This design was run with a modified .lib file in place of the original IHP SG13G2 PDK's. Gate delays, capacitances and power were changed (see the excerpt below), so these are not the results of the original IHP SG13G2. The PDK's .lef, .gds and wire RC files are unchanged.

[src/rtl/capture_bank_if.sv]
// capture_bank_if: groups the capture/commit signals of capture_bank.
//   master : control side; drives enables, data and commit requests
//   slave  : capture_bank itself; drives live/shadow banks and status
// Signals:
//   i_en[NUM_CH]        per-channel capture enable
//   i_bcast             enabled channels take channel 0's slice of i_a
//   i_a[NUM_CH*WIDTH]   channel data, channel k at [k*WIDTH +: WIDTH]
//   i_commit_req        start copying the live bank into the shadow bank
//   o_commit_ack        one-cycle pulse when a commit completes
//   o_busy              commit engine active
//   o_a / o_b           live bank / committed shadow bank
//   o_dirty / o_ovf     captured since last copy / sticky lost-value flag
interface capture_bank_if #(
  parameter int WIDTH  = 8,
  parameter int NUM_CH = 8
);
  logic [NUM_CH-1:0]       i_en;
  logic                    i_bcast;
  logic [NUM_CH*WIDTH-1:0] i_a;
  logic                    i_commit_req;
  logic                    o_commit_ack;
  logic                    o_busy;
  logic [NUM_CH*WIDTH-1:0] o_a;
  logic [NUM_CH*WIDTH-1:0] o_b;
  logic [NUM_CH-1:0]       o_dirty;
  logic [NUM_CH-1:0]       o_ovf;

  modport master (
    output i_en, i_bcast, i_a, i_commit_req,
    input  o_commit_ack, o_busy, o_a, o_b, o_dirty, o_ovf
  );

  modport slave (
    input  i_en, i_bcast, i_a, i_commit_req,
    output o_commit_ack, o_busy, o_a, o_b, o_dirty, o_ovf
  );
endinterface

[src/rtl/capture_bank.sv]
// capture_bank: NUM_CH x WIDTH live register bank with per-channel enables
// and broadcast, plus a shadow bank filled one channel per cycle by a
// req/ack commit engine.
// Ports:
//   i_clk   clock, all state on rising edge
//   i_srst  synchronous active-high reset, highest priority
//   bus     capture_bank_if.slave (capture inputs, commit handshake, banks)
//
// state | meaning
// IDLE  | waiting for i_commit_req
// COPY  | copying live[ptr] into shadow[ptr], one channel per edge
// ACK   | o_commit_ack high for this single cycle
module capture_bank #(
  parameter int               WIDTH       = 8,
  parameter int               NUM_CH      = 8,
  parameter bit               TRANSPARENT = 1'b0,
  parameter logic [WIDTH-1:0] RST_VAL     = '0
) (
  input logic           i_clk,
  input logic           i_srst,
  capture_bank_if.slave bus
);
  localparam int PTR_W = (NUM_CH > 1) ? $clog2(NUM_CH) : 1;

  typedef enum logic [1:0] {IDLE, COPY, ACK} state_t;

  state_t           state;
  logic [PTR_W-1:0] ptr;
  logic             ack;
  logic             busy;
  logic [WIDTH-1:0] live   [NUM_CH];
  logic [WIDTH-1:0] shadow [NUM_CH];
  logic [WIDTH-1:0] sel    [NUM_CH];
  logic [NUM_CH-1:0] dirty;
  logic [NUM_CH-1:0] ovf;

  always_comb begin
    for (int k = 0; k < NUM_CH; k++) begin
      sel[k] = bus.i_bcast ? bus.i_a[0 +: WIDTH] : bus.i_a[k*WIDTH +: WIDTH];
    end
  end

  always_ff @(posedge i_clk) begin
    if (i_srst) begin
      state <= IDLE;
      ptr   <= '0;
      ack   <= 1'b0;
      busy  <= 1'b0;
      dirty <= '0;
      ovf   <= '0;
      for (int k = 0; k < NUM_CH; k++) begin
        live[k]   <= RST_VAL;
        shadow[k] <= RST_VAL;
      end
    end else begin
      ack <= 1'b0;
      case (state)
        IDLE: begin
          if (bus.i_commit_req) begin
            state <= COPY;
            ptr   <= '0;
            busy  <= 1'b1;
          end
        end
        COPY: begin
          ptr <= ptr + PTR_W'(1);
          if (ptr == PTR_W'(NUM_CH - 1)) begin
            state <= ACK;
            ack   <= 1'b1;
          end
        end
        ACK: begin
          state <= IDLE;
          busy  <= 1'b0;
        end
        default: begin
          state <= IDLE;
          busy  <= 1'b0;
        end
      endcase

      for (int k = 0; k < NUM_CH; k++) begin
        if (bus.i_en[k]) live[k] <= sel[k];
        if (state == COPY && ptr == PTR_W'(k)) begin
          // shadow takes the pre-edge live value; a same-edge capture
          // leaves the channel dirty for the next commit
          shadow[k] <= live[k];
          dirty[k]  <= bus.i_en[k];
          ovf[k]    <= 1'b0;
        end else if (bus.i_en[k]) begin
          dirty[k] <= 1'b1;
          if (dirty[k]) ovf[k] <= 1'b1;
        end
      end
    end
  end

  always_comb begin
    bus.o_a = '0;
    bus.o_b = '0;
    for (int k = 0; k < NUM_CH; k++) begin
      if (TRANSPARENT && bus.i_en[k]) bus.o_a[k*WIDTH +: WIDTH] = sel[k];
      else                            bus.o_a[k*WIDTH +: WIDTH] = live[k];
      bus.o_b[k*WIDTH +: WIDTH] = shadow[k];
    end
  end

  assign bus.o_dirty      = dirty;
  assign bus.o_ovf        = ovf;
  assign bus.o_commit_ack = ack;
  assign bus.o_busy       = busy;
endmodule

[src/flat_wrapper.sv]
// flat-port wrapper written by rule: the top's interface ports become plain ports
module capture_bank_flat 
#(
  parameter int               WIDTH       = 8,
  parameter int               NUM_CH      = 8,
  parameter bit               TRANSPARENT = 1'b0,
  parameter logic [WIDTH-1:0] RST_VAL     = '0
)
  (i_clk, i_srst, bus_i_en, bus_i_bcast, bus_i_a, bus_i_commit_req, bus_o_commit_ack, bus_o_busy, bus_o_a, bus_o_b, bus_o_dirty, bus_o_ovf);
  capture_bank_if #(.WIDTH(WIDTH), .NUM_CH(NUM_CH)) bus_i ();
  input logic i_clk;
  input logic i_srst;
  input wire logic [$bits(bus_i.i_en)-1:0] bus_i_en;
  input wire logic [$bits(bus_i.i_bcast)-1:0] bus_i_bcast;
  input wire logic [$bits(bus_i.i_a)-1:0] bus_i_a;
  input wire logic [$bits(bus_i.i_commit_req)-1:0] bus_i_commit_req;
  output wire logic [$bits(bus_i.o_commit_ack)-1:0] bus_o_commit_ack;
  output wire logic [$bits(bus_i.o_busy)-1:0] bus_o_busy;
  output wire logic [$bits(bus_i.o_a)-1:0] bus_o_a;
  output wire logic [$bits(bus_i.o_b)-1:0] bus_o_b;
  output wire logic [$bits(bus_i.o_dirty)-1:0] bus_o_dirty;
  output wire logic [$bits(bus_i.o_ovf)-1:0] bus_o_ovf;
  assign bus_i.i_en = bus_i_en;
  assign bus_i.i_bcast = bus_i_bcast;
  assign bus_i.i_a = bus_i_a;
  assign bus_i.i_commit_req = bus_i_commit_req;
  assign bus_o_commit_ack = bus_i.o_commit_ack;
  assign bus_o_busy = bus_i.o_busy;
  assign bus_o_a = bus_i.o_a;
  assign bus_o_b = bus_i.o_b;
  assign bus_o_dirty = bus_i.o_dirty;
  assign bus_o_ovf = bus_i.o_ovf;
  capture_bank #(.WIDTH(WIDTH), .NUM_CH(NUM_CH), .TRANSPARENT(TRANSPARENT), .RST_VAL(RST_VAL)) u_core (.i_clk(i_clk), .i_srst(i_srst), .bus(bus_i));
endmodule
[config.mk]
export PLATFORM = ihp-sg13g2
export DESIGN_NAME = capture_bank_flat
export DESIGN_NICKNAME = d
export VERILOG_FILES = /design/src/rtl/capture_bank_if.sv /design/src/rtl/capture_bank.sv /design/src/flat_wrapper.sv
export SDC_FILE = /design/constraint.sdc
export NUM_CORES = 1
export LEC_CHECK = 0
export ABC_AREA = 1
export BUFFER_PORTS_ARGS = -buffer_cell sg13g2_buf_2
export CAP_MARGIN = 20
export CORE_MARGIN = 22
export CORE_UTILIZATION = 53
export DETAILED_ROUTE_END_ITERATION = 10
export LIB_FILES = /design/modified/sg13g2_stdcell_typ_1p20V_25C.lib
export PLACE_DENSITY = 0.85
export SKIP_CTS_REPAIR_TIMING = 1
export SLEW_MARGIN = 0
export SYNTH_ARGS = -nofsm -noshare
export SYNTH_HDL_FRONTEND = slang
export SYNTH_SLANG_ARGS = --single-unit
[constraint.sdc]
create_clock -name i_clk -period 0.8 [get_ports i_clk]
set_input_delay 0.16 -clock i_clk [delete_from_list [all_inputs] [get_ports i_clk]]
set_output_delay 0.16 -clock i_clk [all_outputs]
set_load 0.05 [all_outputs]
[ihp-sg13g2_excerpts/config.mk]
# From ihp-sg13g2/config.mk (excerpt)
# A value set with ?= is a default, which the design's own settings replace.
export DONT_USE_CELLS += \
sg13g2_lgcp_1 \
sg13g2_sighold \
sg13g2_slgcp_1 \
sg13g2_dfrbp_2
export MIN_ROUTING_LAYER    ?= Metal2
export MAX_ROUTING_LAYER    ?= Metal5
[ihp-sg13g2_excerpts/tech.lef]
# From ihp-sg13g2/lef/sg13g2_tech.lef (excerpt)
LAYER Metal2
  TYPE ROUTING ;
  DIRECTION VERTICAL ;
  PITCH 0.48 ;
  WIDTH 0.20 ;
END Metal2
LAYER Metal3
  TYPE ROUTING ;
  DIRECTION HORIZONTAL ;
  PITCH 0.42 ;
  WIDTH 0.20 ;
END Metal3
LAYER Metal4
  TYPE ROUTING ;
  DIRECTION VERTICAL ;
  PITCH 0.48 ;
  WIDTH 0.20 ;
END Metal4
LAYER Metal5
  TYPE ROUTING ;
  DIRECTION HORIZONTAL ;
  PITCH 0.42 ;
  WIDTH 0.20 ;
END Metal5
# From ihp-sg13g2/lef/sg13g2_stdcell.lef (excerpt)
SITE CoreSite
  CLASS CORE ;
  SIZE 0.48 BY 3.78 ;
END CoreSite
[ihp-sg13g2_excerpts/setRC.tcl]
# From ihp-sg13g2/setRC.tcl (excerpt)
# Resistance in kohm and capacitance in pF, per um of wire. Final timing uses extracted values instead.
set_layer_rc -layer Metal2 -resistance 2.53519E-03 -capacitance 1.69121E-04
set_layer_rc -layer Metal3 -resistance 1.54329E-03 -capacitance 1.82832E-04
set_layer_rc -layer Metal4 -resistance 6.31424E-04 -capacitance 1.66454E-04
set_layer_rc -layer Metal5 -resistance 6.84051E-04 -capacitance 8.57431E-05
set_wire_rc -signal -resistance 2.07259E-03 -capacitance 1.73072E-04
set_wire_rc -clock -resistance 2.48603E-03 -capacitance 1.44812E-04
[ihp-sg13g2_excerpts/modified/cells.lib]
/* Modified .lib (not the original IHP SG13G2 values) */
/* An excerpt, not the whole library; the values are the modified ones that the flow read. Cells:
   for some kinds of gate, the type with the most total area after synthesis (run 1). Some cells of
   the worst setup path after synthesis (run 1) are included. Some of that path's arcs have their
   delay table, with only the index points near the path's slews and loads. Further tables are
   examples, with their first few index points only. Other cells, attributes and tables are omitted.
   */
/* /design/modified/sg13g2_stdcell_typ_1p20V_25C.lib (modified) */
library (sg13g2_stdcell_typ_1p20V_25C) {
  delay_model : table_lookup;
  capacitive_load_unit (1,pf);
  leakage_power_unit : "1pW";
  time_unit : "1ns";
  voltage_unit : "1V";
  input_threshold_pct_fall : 50;
  input_threshold_pct_rise : 50;
  nom_voltage : 1.2;
  output_threshold_pct_fall : 50;
  output_threshold_pct_rise : 50;
  slew_lower_threshold_pct_fall : 20;
  slew_lower_threshold_pct_rise : 20;
  slew_upper_threshold_pct_fall : 80;
  slew_upper_threshold_pct_rise : 80;
  power_lut_template (POWER_7x7ds1) {
    variable_1 : input_transition_time;
    variable_2 : total_output_net_capacitance;
  }
  lu_table_template (TIMING_DELAY_7x7ds1) {
    variable_1 : input_net_transition;
    variable_2 : total_output_net_capacitance;
  }
  power_lut_template (passive_POWER_7x1ds1) {
    variable_1 : input_transition_time;
  }
  cell (sg13g2_a21o_1) {
    area : 12.7008;
    cell_leakage_power : 83.8969;
    pin (X) {
      direction : "output";
      function : "((A1*A2)+B1)";
      timing () {
        related_pin : "A1";
        timing_sense : positive_unate;
        timing_type : combinational;
        cell_rise (TIMING_DELAY_7x7ds1) {
          index_1 ("0.0186, 0.0966");
          index_2 ("0.001, 0.0234");
          values ( \
            "0.0856148, 0.160548", \
            "0.123642, 0.198707" \
          );
        }
      }
    }
    pin (A1) {
      direction : "input";
      capacitance : 0.00236429;
    }
    pin (A2) {
      direction : "input";
      capacitance : 0.00244239;
    }
    pin (B1) {
      direction : "input";
      capacitance : 0.00228952;
    }
  }
  cell (sg13g2_buf_4) {
    area : 14.5152;
    pin (X) {
      direction : "output";
      function : "A";
      timing () {
        related_pin : "A";
        timing_sense : positive_unate;
        timing_type : combinational;
        cell_fall (TIMING_DELAY_7x7ds1) {
          index_1 ("0.0186, 0.0966");
          index_2 ("0.001, 0.0936, 0.156");
          values ( \
            "0.0580735, 0.117781, 0.150715", \
            "0.0928559, 0.153501, 0.186581" \
          );
        }
      }
    }
    pin (A) {
      direction : "input";
      capacitance : 0.00277661;
    }
  }
  cell (sg13g2_buf_8) {
    area : 23.5872;
    cell_leakage_power : 422.541;
    pin (X) {
      direction : "output";
      function : "A";
      timing () {
        related_pin : "A";
        timing_sense : positive_unate;
        timing_type : combinational;
        cell_rise (TIMING_DELAY_7x7ds1) {
          index_1 ("0.0186, 0.0966, 0.174");
          index_2 ("0.001, 0.1872");
          values ( \
            "0.0519595, 0.119701", \
            "0.087121, 0.155956", \
            "0.109997, 0.180658" \
          );
        }
      }
    }
    pin (A) {
      direction : "input";
      capacitance : 0.00642433;
    }
  }
  cell (sg13g2_dfrbpq_1) {
    area : 48.9888;
    cell_leakage_power : 306.31;
    pin (Q) {
      direction : "output";
      function : "IQ";
      timing () {
        related_pin : "CLK";
        timing_sense : non_unate;
        timing_type : rising_edge;
        cell_fall (TIMING_DELAY_7x7ds1) {
          index_1 ("0.0186, 0.0966");
          index_2 ("0.001, 0.0234, 0.039");
          values ( \
            "0.131142, 0.17775, 0.207171", \
            "0.16311, 0.209825, 0.239363" \
          );
        }
      }
    }
    pin (CLK) {
      direction : "input";
      capacitance : 0.00196647;
      internal_power () {
        rise_power (passive_POWER_7x1ds1) {
          index_1 ("0.0186, 0.0966");
          values ( \
            "0.0132562, 0.0127926" \
          );
        }
      }
    }
    pin (D) {
      direction : "input";
      capacitance : 0.00100793;
    }
    pin (RESET_B) {
      direction : "input";
      capacitance : 0.00361153;
    }
    ff (IQ,IQN) {
      clear : "RESET_B'";
      clocked_on : "CLK";
      next_state : "D";
    }
  }
  cell (sg13g2_inv_1) {
    area : 5.4432;
    cell_leakage_power : 33.3917;
    pin (Y) {
      direction : "output";
      function : "!(A)";
      timing () {
        related_pin : "A";
        timing_sense : negative_unate;
        timing_type : combinational;
        cell_rise (TIMING_DELAY_7x7ds1) {
          index_1 ("0.0186, 0.0966");
          index_2 ("0.001, 0.0234");
          values ( \
            "0.0137783, 0.0568809", \
            "0.0266884, 0.0853439" \
          );
        }
      }
    }
    pin (A) {
      direction : "input";
      capacitance : 0.0029248;
    }
  }
  cell (sg13g2_nand2_1) {
    area : 7.2576;
    cell_leakage_power : 46.31;
    pin (Y) {
      direction : "output";
      function : "!(A*B)";
      internal_power () {
        related_pin : "B";
        rise_power (POWER_7x7ds1) {
          index_1 ("0.0186, 0.0966");
          index_2 ("0.001, 0.0234, 0.039");
          values ( \
            "0.00216751, 0.00233145, 0.00230402", \
            "0.001998, 0.00218019, 0.00218596" \
          );
        }
      }
    }
    pin (A) {
      direction : "input";
      capacitance : 0.00294365;
    }
    pin (B) {
      direction : "input";
      capacitance : 0.00303768;
    }
  }
  cell (sg13g2_nand3_1) {
    area : 9.072;
    pin (Y) {
      direction : "output";
      function : "!(A*B*C)";
      timing () {
        related_pin : "A";
        timing_sense : negative_unate;
        timing_type : combinational;
        cell_rise (TIMING_DELAY_7x7ds1) {
          index_1 ("0.0186, 0.0966");
          index_2 ("0.001, 0.0234");
          values ( \
            "0.0187016, 0.0652527", \
            "0.0359848, 0.0966286" \
          );
        }
      }
      timing () {
        related_pin : "B";
        timing_sense : negative_unate;
        timing_type : combinational;
        cell_fall (TIMING_DELAY_7x7ds1) {
          index_1 ("0.0186, 0.0966");
          index_2 ("0.001, 0.0234");
          values ( \
            "0.0389198, 0.137709", \
            "0.0578897, 0.162837" \
          );
        }
      }
    }
    pin (A) {
      direction : "input";
      capacitance : 0.00293737;
    }
    pin (B) {
      direction : "input";
      capacitance : 0.00306968;
    }
    pin (C) {
      direction : "input";
      capacitance : 0.00303875;
    }
  }
  cell (sg13g2_nor2_1) {
    area : 7.2576;
    pin (Y) {
      direction : "output";
      function : "!(A+B)";
      timing () {
        related_pin : "A";
        timing_sense : negative_unate;
        timing_type : combinational;
        cell_rise (TIMING_DELAY_7x7ds1) {
          index_1 ("0.0186, 0.0966, 0.174");
          index_2 ("0.001, 0.0234");
          values ( \
            "0.0331388, 0.136604", \
            "0.0518324, 0.161192", \
            "0.0619897, 0.182645" \
          );
        }
      }
    }
    pin (A) {
      direction : "input";
      capacitance : 0.00310149;
    }
    pin (B) {
      direction : "input";
      capacitance : 0.00297744;
    }
  }
  cell (sg13g2_nor2_2) {
    area : 10.8864;
    cell_leakage_power : 124.396;
    pin (Y) {
      direction : "output";
      function : "!(A+B)";
    }
    pin (A) {
      direction : "input";
      capacitance : 0.00591939;
    }
    pin (B) {
      direction : "input";
      capacitance : 0.00571641;
    }
  }
  cell (sg13g2_o21ai_1) {
    area : 9.072;
    cell_leakage_power : 86.1152;
    pin (Y) {
      direction : "output";
      function : "!((A1+A2)*B1)";
      timing () {
        related_pin : "A1";
        timing_sense : negative_unate;
        timing_type : combinational;
        cell_rise (TIMING_DELAY_7x7ds1) {
          index_1 ("0.0186, 0.0966");
          index_2 ("0.001, 0.0234, 0.039");
          values ( \
            "0.0454522, 0.152066, 0.225069", \
            "0.0648368, 0.174102, 0.247297" \
          );
        }
      }
      internal_power () {
        related_pin : "B1";
        rise_power (POWER_7x7ds1) {
          index_1 ("0.0186, 0.0966, 0.174");
          index_2 ("0.001, 0.0234, 0.039");
          values ( \
            "0.00155353, 0.00202463, 0.00201764", \
            "0.00141284, 0.00180812, 0.00184387", \
            "0.00154886, 0.00167542, 0.0018005" \
          );
        }
      }
    }
    pin (A1) {
      direction : "input";
      capacitance : 0.00269724;
    }
    pin (A2) {
      direction : "input";
      capacitance : 0.00267248;
    }
    pin (B1) {
      direction : "input";
      capacitance : 0.0025677;
    }
  }
  cell (sg13g2_tiehi) {
    area : 7.2576;
    cell_leakage_power : 26.7104;
    pin (L_HI) {
      direction : "output";
      function : "1";
    }
  }
}
# results with the modified .lib
== Word level (Yosys, flattened, before mapping) ==
Memories as Yosys holds them, arrays and structs flattened.
Index checks and enable logic that the tools add are counted.

* Add/subtract/negate cells: 1
* Equal/unequal tests: 10
* Multiplexer cells: 97
* Bitwise logic cells: 17
* Reductions and logical operators: 39

{| class="wikitable"
|+ Operators with widths
! cell !! number
|-
| 8-bit two-way mux || 23
|-
| 1-bit two-way mux || 68
|-
| 2-bit AND reduction || 11
|-
| 2-bit nonzero test || 9
|-
| 2-bit OR reduction || 9
|-
| 1-bit bitwise OR || 16
|-
| 3-bit == test, second input constant || 4
|-
| 1-bit logical AND || 8
|-
| 3-bit by 2-bit == test with 1-bit output, second input constant || 2
|-
| 3-bit one-hot mux with 2 select lines || 1
|-
| 2-bit two-way mux || 2
|-
| 2-bit != test, second input constant || 2
|-
| 2-bit one-hot mux with 2 select lines || 1
|-
| 3-bit by 1-bit adder with 3-bit output, second input constant || 1
|-
| 3-bit by 1-bit == test with 1-bit output, second input constant || 1
|-
| 3-bit logical NOT || 1
|-
| 3-bit two-way mux || 1
|-
| 2-bit by 1-bit == test with 1-bit output, second input constant || 1
|-
| 2-bit logical NOT || 1
|-
| 1-bit one-hot mux with 2 select lines || 1
|-
| 1-bit NOT || 1
|}

* Register bits after elaboration: 23
* Bits in writable memories: 128
* Input bits: 76
* Output and inout bits: 146
* Logic and storage cells: 186
* Memories: 2

{| class="wikitable"
|+ Memory list
! memory !! depth !! bits a word !! read ports !! clocked after memory_dff !! wr ports !! RTL line !! source
|-
| u_core.live || 8 || 8 || 8 || 0 || 8 || capture_bank.sv:31 || <nowiki>logic [WIDTH-1:0] live [NUM_CH];</nowiki>
|-
| u_core.shadow || 8 || 8 || 8 || 0 || 8 || capture_bank.sv:32 || <nowiki>logic [WIDTH-1:0] shadow [NUM_CH];</nowiki>
|}

== Logic depth before layout (Yosys ltp) ==
Gate-level depths: netlist (run 1).

* Word-level depth: 6
* Depth in mapped cells: 7
* Mapped depth without buffers: 6

== Least setup slack after synthesis (run 1) ==
Ideal clock, no wire load.

* Kind: register to register
* Start point: register u_core.ptr[0]
* End point: memory u_core.shadow[0][7]
* Library setup time: 99 ps
* Arrival time: 540 ps
* Data required time: 701 ps
* Path slack: 161 ps
* Stages on the path, launching flop included: 8
* Buffers on the path: 3
* Clock period less this slack: 639 ps
* Path through: dfrbpq_1 -> buf_8 -> nor2_1 -> buf_8 -> nand3_1 -> buf_4 -> nand3_1 -> nand2_1

{| class="wikitable"
|+ RTL lines
! element !! RTL line !! source
|-
| start, declared || capture_bank.sv:28 || <nowiki>logic [PTR_W-1:0] ptr;</nowiki>
|-
| start signal, assigned || capture_bank.sv:66 || <nowiki>ptr <= ptr + PTR_W'(1);</nowiki>
|-
| end, declared || capture_bank.sv:32 ||
|}

== The excerpt's cells in the synthesized netlist (run 1) ==
{| class="wikitable"
|+ Instances and area
! cell type !! number !! area (um^2)
|-
| dfrbpq_1 || 151 || 7397.3
|-
| o21ai_1 || 139 || 1261.0
|-
| nand2_1 || 139 || 1008.8
|-
| nand3_1 || 96 || 870.9
|-
| inv_1 || 147 || 800.2
|-
| buf_8 || 13 || 306.6
|-
| nor2_2 || 12 || 130.6
|-
| a21o_1 || 8 || 101.6
|-
| buf_4 || 5 || 72.6
|-
| nor2_1 || 6 || 43.5
|-
| tiehi || 1 || 7.3
|-
| types not in the excerpt (8) || 88 || 889.1
|-
| all cells || 805 || 12889.5
|}

== Cell delays on the worst setup path before layout (run 1) ==
Ideal clock, no wire load.

* Kind: register to register
* Clock arrival at the launching flip-flop: 0.0000 ns

{| class="wikitable"
|+ Arc by arc
! cell type !! timing arc !! transitions !! input transition (ns) !! fanout !! load capacitance (pF) !! cell delay (ns) !! arrival at the output (ns)
|-
| dfrbpq_1 || CLK -> Q || rise -> fall || 0.0000 || 1 || 0.0063 || 0.1346 || 0.1346
|-
| buf_8 || A -> X || fall -> fall || 0.0253 || 6 || 0.0200 || 0.0678 || 0.2024
|-
| nor2_1 || A -> Y || fall -> rise || 0.0217 || 1 || 0.0065 || 0.0595 || 0.2619
|-
| buf_8 || A -> X || rise -> rise || 0.0612 || 10 || 0.0347 || 0.0835 || 0.3454
|-
| nand3_1 || B -> Y || rise -> fall || 0.0302 || 1 || 0.0027 || 0.0491 || 0.3945
|-
| buf_4 || A -> X || fall -> fall || 0.0432 || 10 || 0.0290 || 0.0872 || 0.4817
|-
| nand3_1 || A -> Y || fall -> rise || 0.0348 || 1 || 0.0032 || 0.0271 || 0.5088
|-
| nand2_1 || B -> Y || rise -> fall || 0.0412 || 1 || 0.0010 || 0.0308 || 0.5396
|}

* Arrival time: 0.5396 ns
* Data required time: 0.7007 ns
* Path slack: 0.1611 ns

# results with the modified .lib
==> results of run 1 <==
==> kinds of logic after synthesis <==
| family | Yosys count | synth area share, % |
|---|---|---|
| compound gates | 149 | 10.71 |
| buf+inv | 185 | 10.53 |
| flops | 151 | 57.39 |
| other cells | 1 | 0.05631 |
| simple gates | 319 | 21.31 |
==> per-stage QoR <==
stage | TNS, ps | utilization, % | area (um2) | setup slack (ps) | cells
2_1_floorplan | 0 | - | 13980 | 161.1 | 955
6_report | 0 | 79.80 | 19230 | 6.756 | 1326
3_3_place_gp | -70.86 | 67.82 | 16350 | -10.40 | 1256
4_1_cts | -245.0 | 74.40 | 17930 | -24.75 | 1314
5_1_grt | -218.2 | 79.80 | 19230 | -46.98 | 1326
3_5_place_dp | -1339 | 67.82 | 16350 | -59.77 | 1256
==> synthesized netlist by cell type (all sizes together) <==
master | n | share of area [%]
nand4 | 32 | 2.7
o21ai | 139 | 9.8
inv | 149 | 6.3
dfrbpq | 151 | 57
nor2b | 10 | 0.70
nand2b | 1 | 0.070
nand2 | 159 | 9.5
a21o | 8 | 0.79
nand3 | 96 | 6.8
tiehi | 1 | 0.056
nor2 | 18 | 1.4
nor3 | 3 | 0.21
a21oi | 2 | 0.14
buf | 36 | 4.2
==> flip-flops by register name, summed over array words and instances (netlist names) <==
signal and cells:
u_core.bus.o_busy 1, u_core.bus.o_commit_ack 1, u_core.bus.o_dirty 8, u_core.bus.o_ovf 8, u_core.live 64, u_core.ptr 3, u_core.shadow 64, u_core.state 2
==> power by group <==
group          internal (mW)  switching [mW]  total (mW)
clock network           9.89            2.17        12.1
logic                   1.20            1.17        2.37
registers               12.7           0.172        12.9
==> metal layers <==
metal / up-vias / track usage, %
Metal4: 2 / 0.4510
Metal5: - / 0
Metal2: 3249 / 27.91
Metal1: 3602 / -
Metal3: 318 / 16.83
==> critical path: stages, from the launching register on <==
cell      delay, ps
dfrbpq_1        140
inv_1            40
nand2_2          40
nor2b_2          70
buf_4           130
buf_1           110
nand4_1         110
nand2_1          50
==> path summary, 6_finish.rpt <==
check                       from                  end  slack (ps)  cells past startpoint
max reg2reg      u_core.state[1]  u_core.shadow[1][6]           7                      7
min                   bus_i_a[3]    u_core.live[0][3]          10                      3
min reg2reg  u_core.shadow[3][8]  u_core.shadow[3][8]         230                      2
max              u_core.state[1]  u_core.shadow[1][6]           7                      7
==> area by class of cell <==
cell class | count | share of cell area (%)
timing repair buffer | 349 | 21.78
multi-input combinational | 468 | 21.52
inverter | 149 | 4.255
sequential | 151 | 38.50
tie | 151 | 5.698
clock buffer | 58 | 8.245
==> flow_summary.json, run 1 <==
{
  "hold_viol_final": 0,
  "rows": 41,
  "fmax_mhz": 1261,
  "num_io_pins": 222,
  "cts_root_buf": "buf_8",
  "metal4WireLength_um": 2209,
  "final_cell_mix": "155 x buf_2, 151 x tiehi, 147 x inv_1, 147 x dfrbpq_1",
  "seq_area_um2": 7405,
  "die_area_um2": 39980,
  "drc": 0,
  "dpl.hpwl_um": 26000,
  "grt_overflow_total": 0,
  "final_common_cell": "buf_2",
  "drv_fanout": 1,
  "synthCells": 805,
  "clockBufferDepth": 3,
  "powerDensity_nw_per_um2": 1420,
  "grt_max_degree": 17,
  "initial_core_util_pct": 53.48,
  "totalWireLength_um": 35810,
  "htree_levels": 5,
  "drv_cap": 0,
  "wl_per_cell_um": 27.00,
  "syn_to_final_growth_pct": 49.21,
  "finalSetupViolCount": 0,
  "die_w_um": 200.0,
  "tritoncts": "built",
  "yosysWarnings": 1,
  "clk_latency_ps": 300,
  "grt_first_pass_wirelength_um": 48440,
  "arrival_ps": 990,
  "avgSynthCellArea_um2": 16.01,
  "synth_area_um2": 12890,
  "port_buffers": 221,
  "power.total_mw": 27.31,
  "multiInputGateArea_um2": 4139,
  "antenna_found_initial": 0,
  "ant_nets": 0,
  "outcome": "finished, violations left",
  "cp-start-kind": "register",
  "numCtsBuffers": 49,
  "criticalPathCategory": "register to register",
  "die_h_um": 200.0,
  "clk_pin_slew_ps": 20,
  "grt_pass1_vias": 6727,
  "clock-sinks": 151,
  "fin_crit_sh_pct": 99.16,
  "cp-end-kind": "register",
  "synthDistinctLibCells": 19,
  "violations": "fanout limit",
  "slew_viol_final": 0,
  "wl_metal2_um": 18790,
  "top_layer": "Metal5",
  "vias": 7171,
  "tightest_slew_ps": 166.7,
  "slew_headroom_pct": 93.35,
  "drive_above_1_share_pct": 27.38,
  "diodes": 0,
  "nets": 1395,
  "firstDrtPassIters": 4,
  "grtUsageTotal_pct": 10.97,
  "drt_iter0_drc": 546,
  "ys_ff_latch": 151,
  "yosysSeqAreaShare_pct": 57.39,
  "hold_path.class": "input pin to register",
  "ir_worst_vdd_uv": 45550,
  "crit_required_ps": 1000,
  "timing.hold.ws_ps": 12.77,
  "skew_ps": 6.559,
  "num_tap_cells": 0,
  "p_leak_nw": 265.8,
  "nFillCells": 916,
  "core-area_um2": 24100,
  "via_per_inst": 5.408,
  "gp_congestion": 0.5699,
  "critPathMaxFanout": 8,
  "min_period_ps": 793.2,
  "routed-wl-metal3_um": 14770
}
No activity file was read; power rests on OpenSTA's default activity.
==> run 2: changes to the inputs <==
==> constraint.sdc (replaced) <==
create_clock -name i_clk -period 0.84 [get_ports i_clk]
set_input_delay 0.168 -clock i_clk [delete_from_list [all_inputs] [get_ports i_clk]]
set_output_delay 0.168 -clock i_clk [all_outputs]
set_load 0.05 [all_outputs]
# results with the modified .lib
==> run 2 against run 1 <==
Against the previous run: the run still ends with fanout limit unresolved; final cell count decreased by 1.1%; setup slack better by 28 ps; clock-buffer cell count did not move; combinational power down 21%; die area stayed put.
==> flow_summary.json, run 2 (same netlist as run 1, synthesis figures left out) <==
{
  "vias": 6888,
  "antenna_found_initial": 0,
  "crit_required_ps": 670,
  "outcome": "finished, violations left",
  "min_period_ps": 805.5,
  "routed-wl-metal3_um": 14510,
  "criticalPathCategory": "register to primary output",
  "ant_nets": 0,
  "htree_levels": 5,
  "layoutNonFillerInstCount": 1311,
  "clk_latency_ps": 300,
  "metal4WireLength_um": 1466,
  "cp-start-kind": "register",
  "r2r_slack_ps": 50,
  "powerDensity_nw_per_um2": 1412,
  "die_area_um2": 39980,
  "num_tap_cells": 0,
  "fmax_mhz": 1241,
  "drc": 0,
  "firstDrtPassIters": 5,
  "clk_pin_slew_ps": 20,
  "final_common_cell": "buf_2",
  "worst_r2r_startpoint": "u_core.ptr[0]",
  "via_per_inst": 5.254,
  "nets": 1380,
  "cp-startpoint": "u_core.live[0][9]",
  "drive_above_1_share_pct": 26.70,
  "reg_top3": "u_core.live: 64 flops, u_core.shadow: 64 flops",
  "skew_ps": 4.030,
  "min_delay_worst_endpoint": "u_core.live[0][0]",
  "final_cell_mix": "242 x buf_2, 151 x dfrbpq_1, 151 x tiehi",
  "die_h_um": 200.0,
  "grt_overflow_total": 0,
  "fin_setup_tns_ps": 0,
  "initial_core_util_pct": 53.48,
  "totalWireLength_um": 33760,
  "p_leak_nw": 270.9,
  "cp-end-kind": "primary output",
  "die_w_um": 200.0,
  "place_inst": 1244,
  "num_io_pins": 222,
  "hp-start": "bus_i_a[0]",
  "slew_headroom_pct": 90.43,
  "drv_fanout": 1,
  "syn_to_final_growth_pct": 40.61,
  "hold_viol_final": 0,
  "ir_worst_vdd_uv": 36380,
  "grt_pass1_vias": 6631,
  "fin_crit_sh_pct": 95.90,
  "seq_area_um2": 7397,
  "gp_congestion": 0.5729,
  "arrival_ps": 640,
  "grt_max_degree": 17,
  "core-area_um2": 24100,
  "dp_slack_ps": -4.287,
  "place_area_um2": 16250,
  "clock-sinks": 151,
  "wl_per_cell_um": 25.75,
  "critPathMaxFanout": 3,
  "worstPathCellList": "buf_2",
  "diodes": 0,
  "final.setup.worst_slack_ps": 34.48,
  "nFillCells": 1055,
  "violations": "fanout limit",
  "grt_first_pass_wirelength_um": 48420,
  "slew_viol_final": 0,
  "critPathSlowestCell": "dfrbpq_1",
  "finalSetupViolCount": 0,
  "timing.critical_path.buf_inv": 1,
  "min_path_cells": 3,
  "drv_cap": 0,
  "timing.hold.ws_ps": 20.57,
  "numCtsBuffers": 49,
  "path_delay_family": "flip-flops",
  "dpl.hpwl_um": 25840,
  "tightest_slew_ps": 239.9,
  "rows": 41,
  "tritoncts": "built",
  "grtUsageTotal_pct": 11.00,
  "r2r_end": "u_core.shadow[0][10]",
  "port_buffers": 221,
  "slowest_delay_ps": 180,
  "drt_iter0_drc": 419,
  "multiInputGateArea_um2": 4135,
  "wl_metal2_um": 17790,
  "finalInstanceArea_um2": 18120,
  "hold_path.class": "input pin to register",
  "worstRegToRegCells": 6,
  "clockBufferDepth": 3,
  "cts_root_buf": "buf_8"
}
-- run 2: worst reg2reg max path, stage by stage, from the launching register on --
cell,delay (ps)
dfrbpq_1,170
inv_1,40
nor2_2,90
buf_4,130
buf_1,110
nand4_1,100
nand2_1,40
-- run 2: layout make-up --
cell class	count	area share (%)
multi-input cells	468	22.82
inverters	149	4.495
tie cells	151	6.047
clock buffers	58	8.750
flip-flops and latches	151	40.81
repair buffers	334	17.08
-- run 2: worst max-delay path by stage --
stage | slack (ps) | cells after the start | endpoint
after floorplan | 200 | 6 | u_core.shadow[0][10]
after global placement | -10 | 7 | u_core.live[0][23]
after detailed placement | -4 | 7 | u_core.live[0][15]
after CTS | -7 | 7 | u_core.shadow[1][0]
after global routing | -8 | 7 | u_core.shadow[0][2]
final | 30 | 1 | bus_o_a[9]
-- run 2: routing by layer --
metal / vias up / share of wire [%] / global-route usage [%]
Metal2: 3092 / 53 / 28.12
Metal3: 217 / 43 / 16.91
Metal1: 3579 / - / -
Metal5: - / 0 / 0
Metal4: 0 / 4.3 / 0.2818
-- run 2: metrics by stage --
| stage | power [mW] | util, % |
|---|---|---|
| after global placement | 14.01 | 67.43 |
| after CTS | 25.48 | 74.01 |
| after floorplan | 13.38 | - |
| final | 25.59 | 75.20 |
| after global routing | 26.12 | 75.20 |
| after detailed placement | 14.04 | 67.43 |
-- run 2: power breakdown --
group          switching (mW)  internal, mW  total (mW)
Sequential              0.138          12.1        12.2
Combinational            1.09         0.784        1.87
Clock                    2.07          9.42        11.5
Total                    3.29          22.3        25.6
==> run 3: changes to the inputs <==
==> constraint.sdc (replaced) <==
create_clock -name i_clk -period 0.84 [get_ports i_clk]
set_input_delay 0.084 -clock i_clk [delete_from_list [all_inputs] [get_ports i_clk]]
set_output_delay 0.084 -clock i_clk [all_outputs]
set_load 0.05 [all_outputs]
# results with the modified .lib
==> run 3 against run 2 <==
Against the previous run: the run still ends with fanout limit unresolved; die area stayed put; setup slack got worse by 14 ps; clock skew grew 2.2 ps; critical path type is now register to register; critical endpoint is now u_core.shadow[0][5]; non-clock buffer count up 57; routed wire length is 9.0% higher; sequential power hardly changed; combinational power rose by 14%; design area up 5.0%; largest cell class unchanged; sequential share of layout area down 1.9 points; clock-buffer cell count did not move; sequential cell count unchanged.
==> flow_summary.json, run 3 (same netlist as run 1, synthesis figures left out) <==
{
  "grt_max_degree": 17,
  "clockBufferDepth": 3,
  "grt_first_pass_wirelength_um": 48120,
  "skew_ps": 6.204,
  "hp-start": "bus_i_en[0]",
  "timing.hold.ws_ps": 13.18,
  "totalWireLength_um": 36810,
  "fmax_mhz": 1220,
  "fin_setup_tns_ps": 0,
  "num_io_pins": 222,
  "arrival_ps": 1020,
  "cp-end-kind": "register",
  "min_path_cells": 3,
  "min_period_ps": 819.8,
  "clock-sinks": 151,
  "drive_above_1_share_pct": 24.20,
  "wl_per_cell_um": 26.91,
  "tightest_slew_ps": 283.1,
  "cts_root_buf": "buf_8",
  "grt_overflow_total": 0,
  "numCtsBuffers": 49,
  "worst_r2r_startpoint": "u_core.state[1]",
  "die_h_um": 200.0,
  "critPathMaxFanout": 8,
  "gp_congestion": 0.5684,
  "drt_iter0_drc": 538,
  "tritoncts": "built",
  "slew_viol_final": 0,
  "grt_pass1_vias": 6505,
  "path_delay_family": "buffers and inverters",
  "ant_nets": 0,
  "min_delay_worst_endpoint": "u_core.live[0][1]",
  "rows": 41,
  "port_buffers": 221,
  "seq_area_um2": 7397,
  "firstDrtPassIters": 5,
  "syn_to_final_growth_pct": 47.59,
  "fin_crit_sh_pct": 97.60,
  "drc": 0,
  "hold_viol_final": 0,
  "clk_pin_slew_ps": 20,
  "final.setup.worst_slack_ps": 20.18,
  "antenna_found_initial": 0,
  "reg_top3": "u_core.live: 64 flops, u_core.shadow: 64 flops",
  "htree_levels": 5,
  "r2r_end": "u_core.shadow[0][5]",
  "dp_slack_ps": -21.43,
  "drv_fanout": 1,
  "criticalPathCategory": "register to register",
  "ir_worst_vdd_uv": 18770,
  "r2r_slack_ps": 20,
  "die_area_um2": 39980,
  "critPathSlowestCell": "dfrbpq_1",
  "slowest_delay_ps": 160,
  "cp-startpoint": "u_core.state[1]",
  "nets": 1437,
  "slew_headroom_pct": 88.71,
  "grtUsageTotal_pct": 11.00,
  "nFillCells": 943,
  "outcome": "finished, violations left",
  "initial_core_util_pct": 53.48,
  "final_common_cell": "buf_2",
  "dpl.hpwl_um": 25990,
  "violations": "fanout limit",
  "timing.critical_path.buf_inv": 3,
  "core-area_um2": 24100,
  "hold_path.class": "input pin to register",
  "finalSetupViolCount": 0,
  "worstRegToRegCells": 7,
  "die_w_um": 200.0,
  "clk_latency_ps": 310,
  "multiInputGateArea_um2": 4135,
  "crit_required_ps": 1040,
  "via_per_inst": 5.401,
  "powerDensity_nw_per_um2": 1360,
  "worstPathCellList": "inv_1, nand2_2, nor2b_2, buf_2, buf_1, nand4_1, nand2_1",
  "final_cell_mix": "244 x buf_2, 151 x dfrbpq_1, 151 x tiehi",
  "drv_cap": 0,
  "vias": 7389,
  "p_leak_nw": 260.7,
  "cp-start-kind": "register",
  "diodes": 0,
  "num_tap_cells": 0
}
[run 3: changes by cell type in the layout (fill, tap and decap cells not counted), sizes merged]
cell / previous run / this run
dlygate4sd3: 5 / 78
buf: 387 / 371
[run 3: power by group]
part           total [mW]  switching, mW  internal, mW
combinational        2.13           1.13         0.998
sequential           12.2          0.144          12.1
clock                11.5           2.09          9.43
total                25.9           3.37          22.5
[run 3: worst min-delay path: cells and delay by family]
kind / cells / cell delay (ps)
buf+inv: 1 / 80
simple gates: 1 / 70
compound gates: 1 / 50
[run 3: worst max-delay path by stage]
stage	end	slack (ps)	depth (start not counted)
after detailed placement	u_core.shadow[3][5]	-20	7
after global routing	u_core.live[0][3]	-9	6
after CTS	u_core.shadow[0][0]	-10	7
after floorplan	u_core.shadow[0][7]	200	7
after global placement	u_core.shadow[1][7]	20	7
final	u_core.shadow[0][5]	20	7
[run 3: per-stage QoR]
stage	util [%]	power (mW)	area [um2]	cells
5_1_grt	78.93	26.38	19020	1368
4_1_cts	73.45	25.47	17700	1288
2_1_floorplan	-	13.38	13980	955
3_3_place_gp	66.84	13.97	16110	1229
3_5_place_dp	66.87	14.01	16120	1230
6_report	78.93	25.88	19020	1368
[run 3: per-layer routing]
metal / share of wire, % / routed length (um) / global-route usage [%]
Metal2: 53 / 19410 / 28.64
Metal3: 41 / 15040 / 16.69
Metal4: 6.2 / 2265 / 0.02255
Metal5: 0.26 / 96 / 0
[run 3: area by class of cell]
| type | instances | area share [%] |
|---|---|---|
| inverters | 149 | 4.282 |
| tie cells | 151 | 5.761 |
| flip-flops and latches | 151 | 38.88 |
| multi-input cells | 468 | 21.74 |
| repair buffers | 391 | 21.00 |
| clock buffers | 58 | 8.336 |
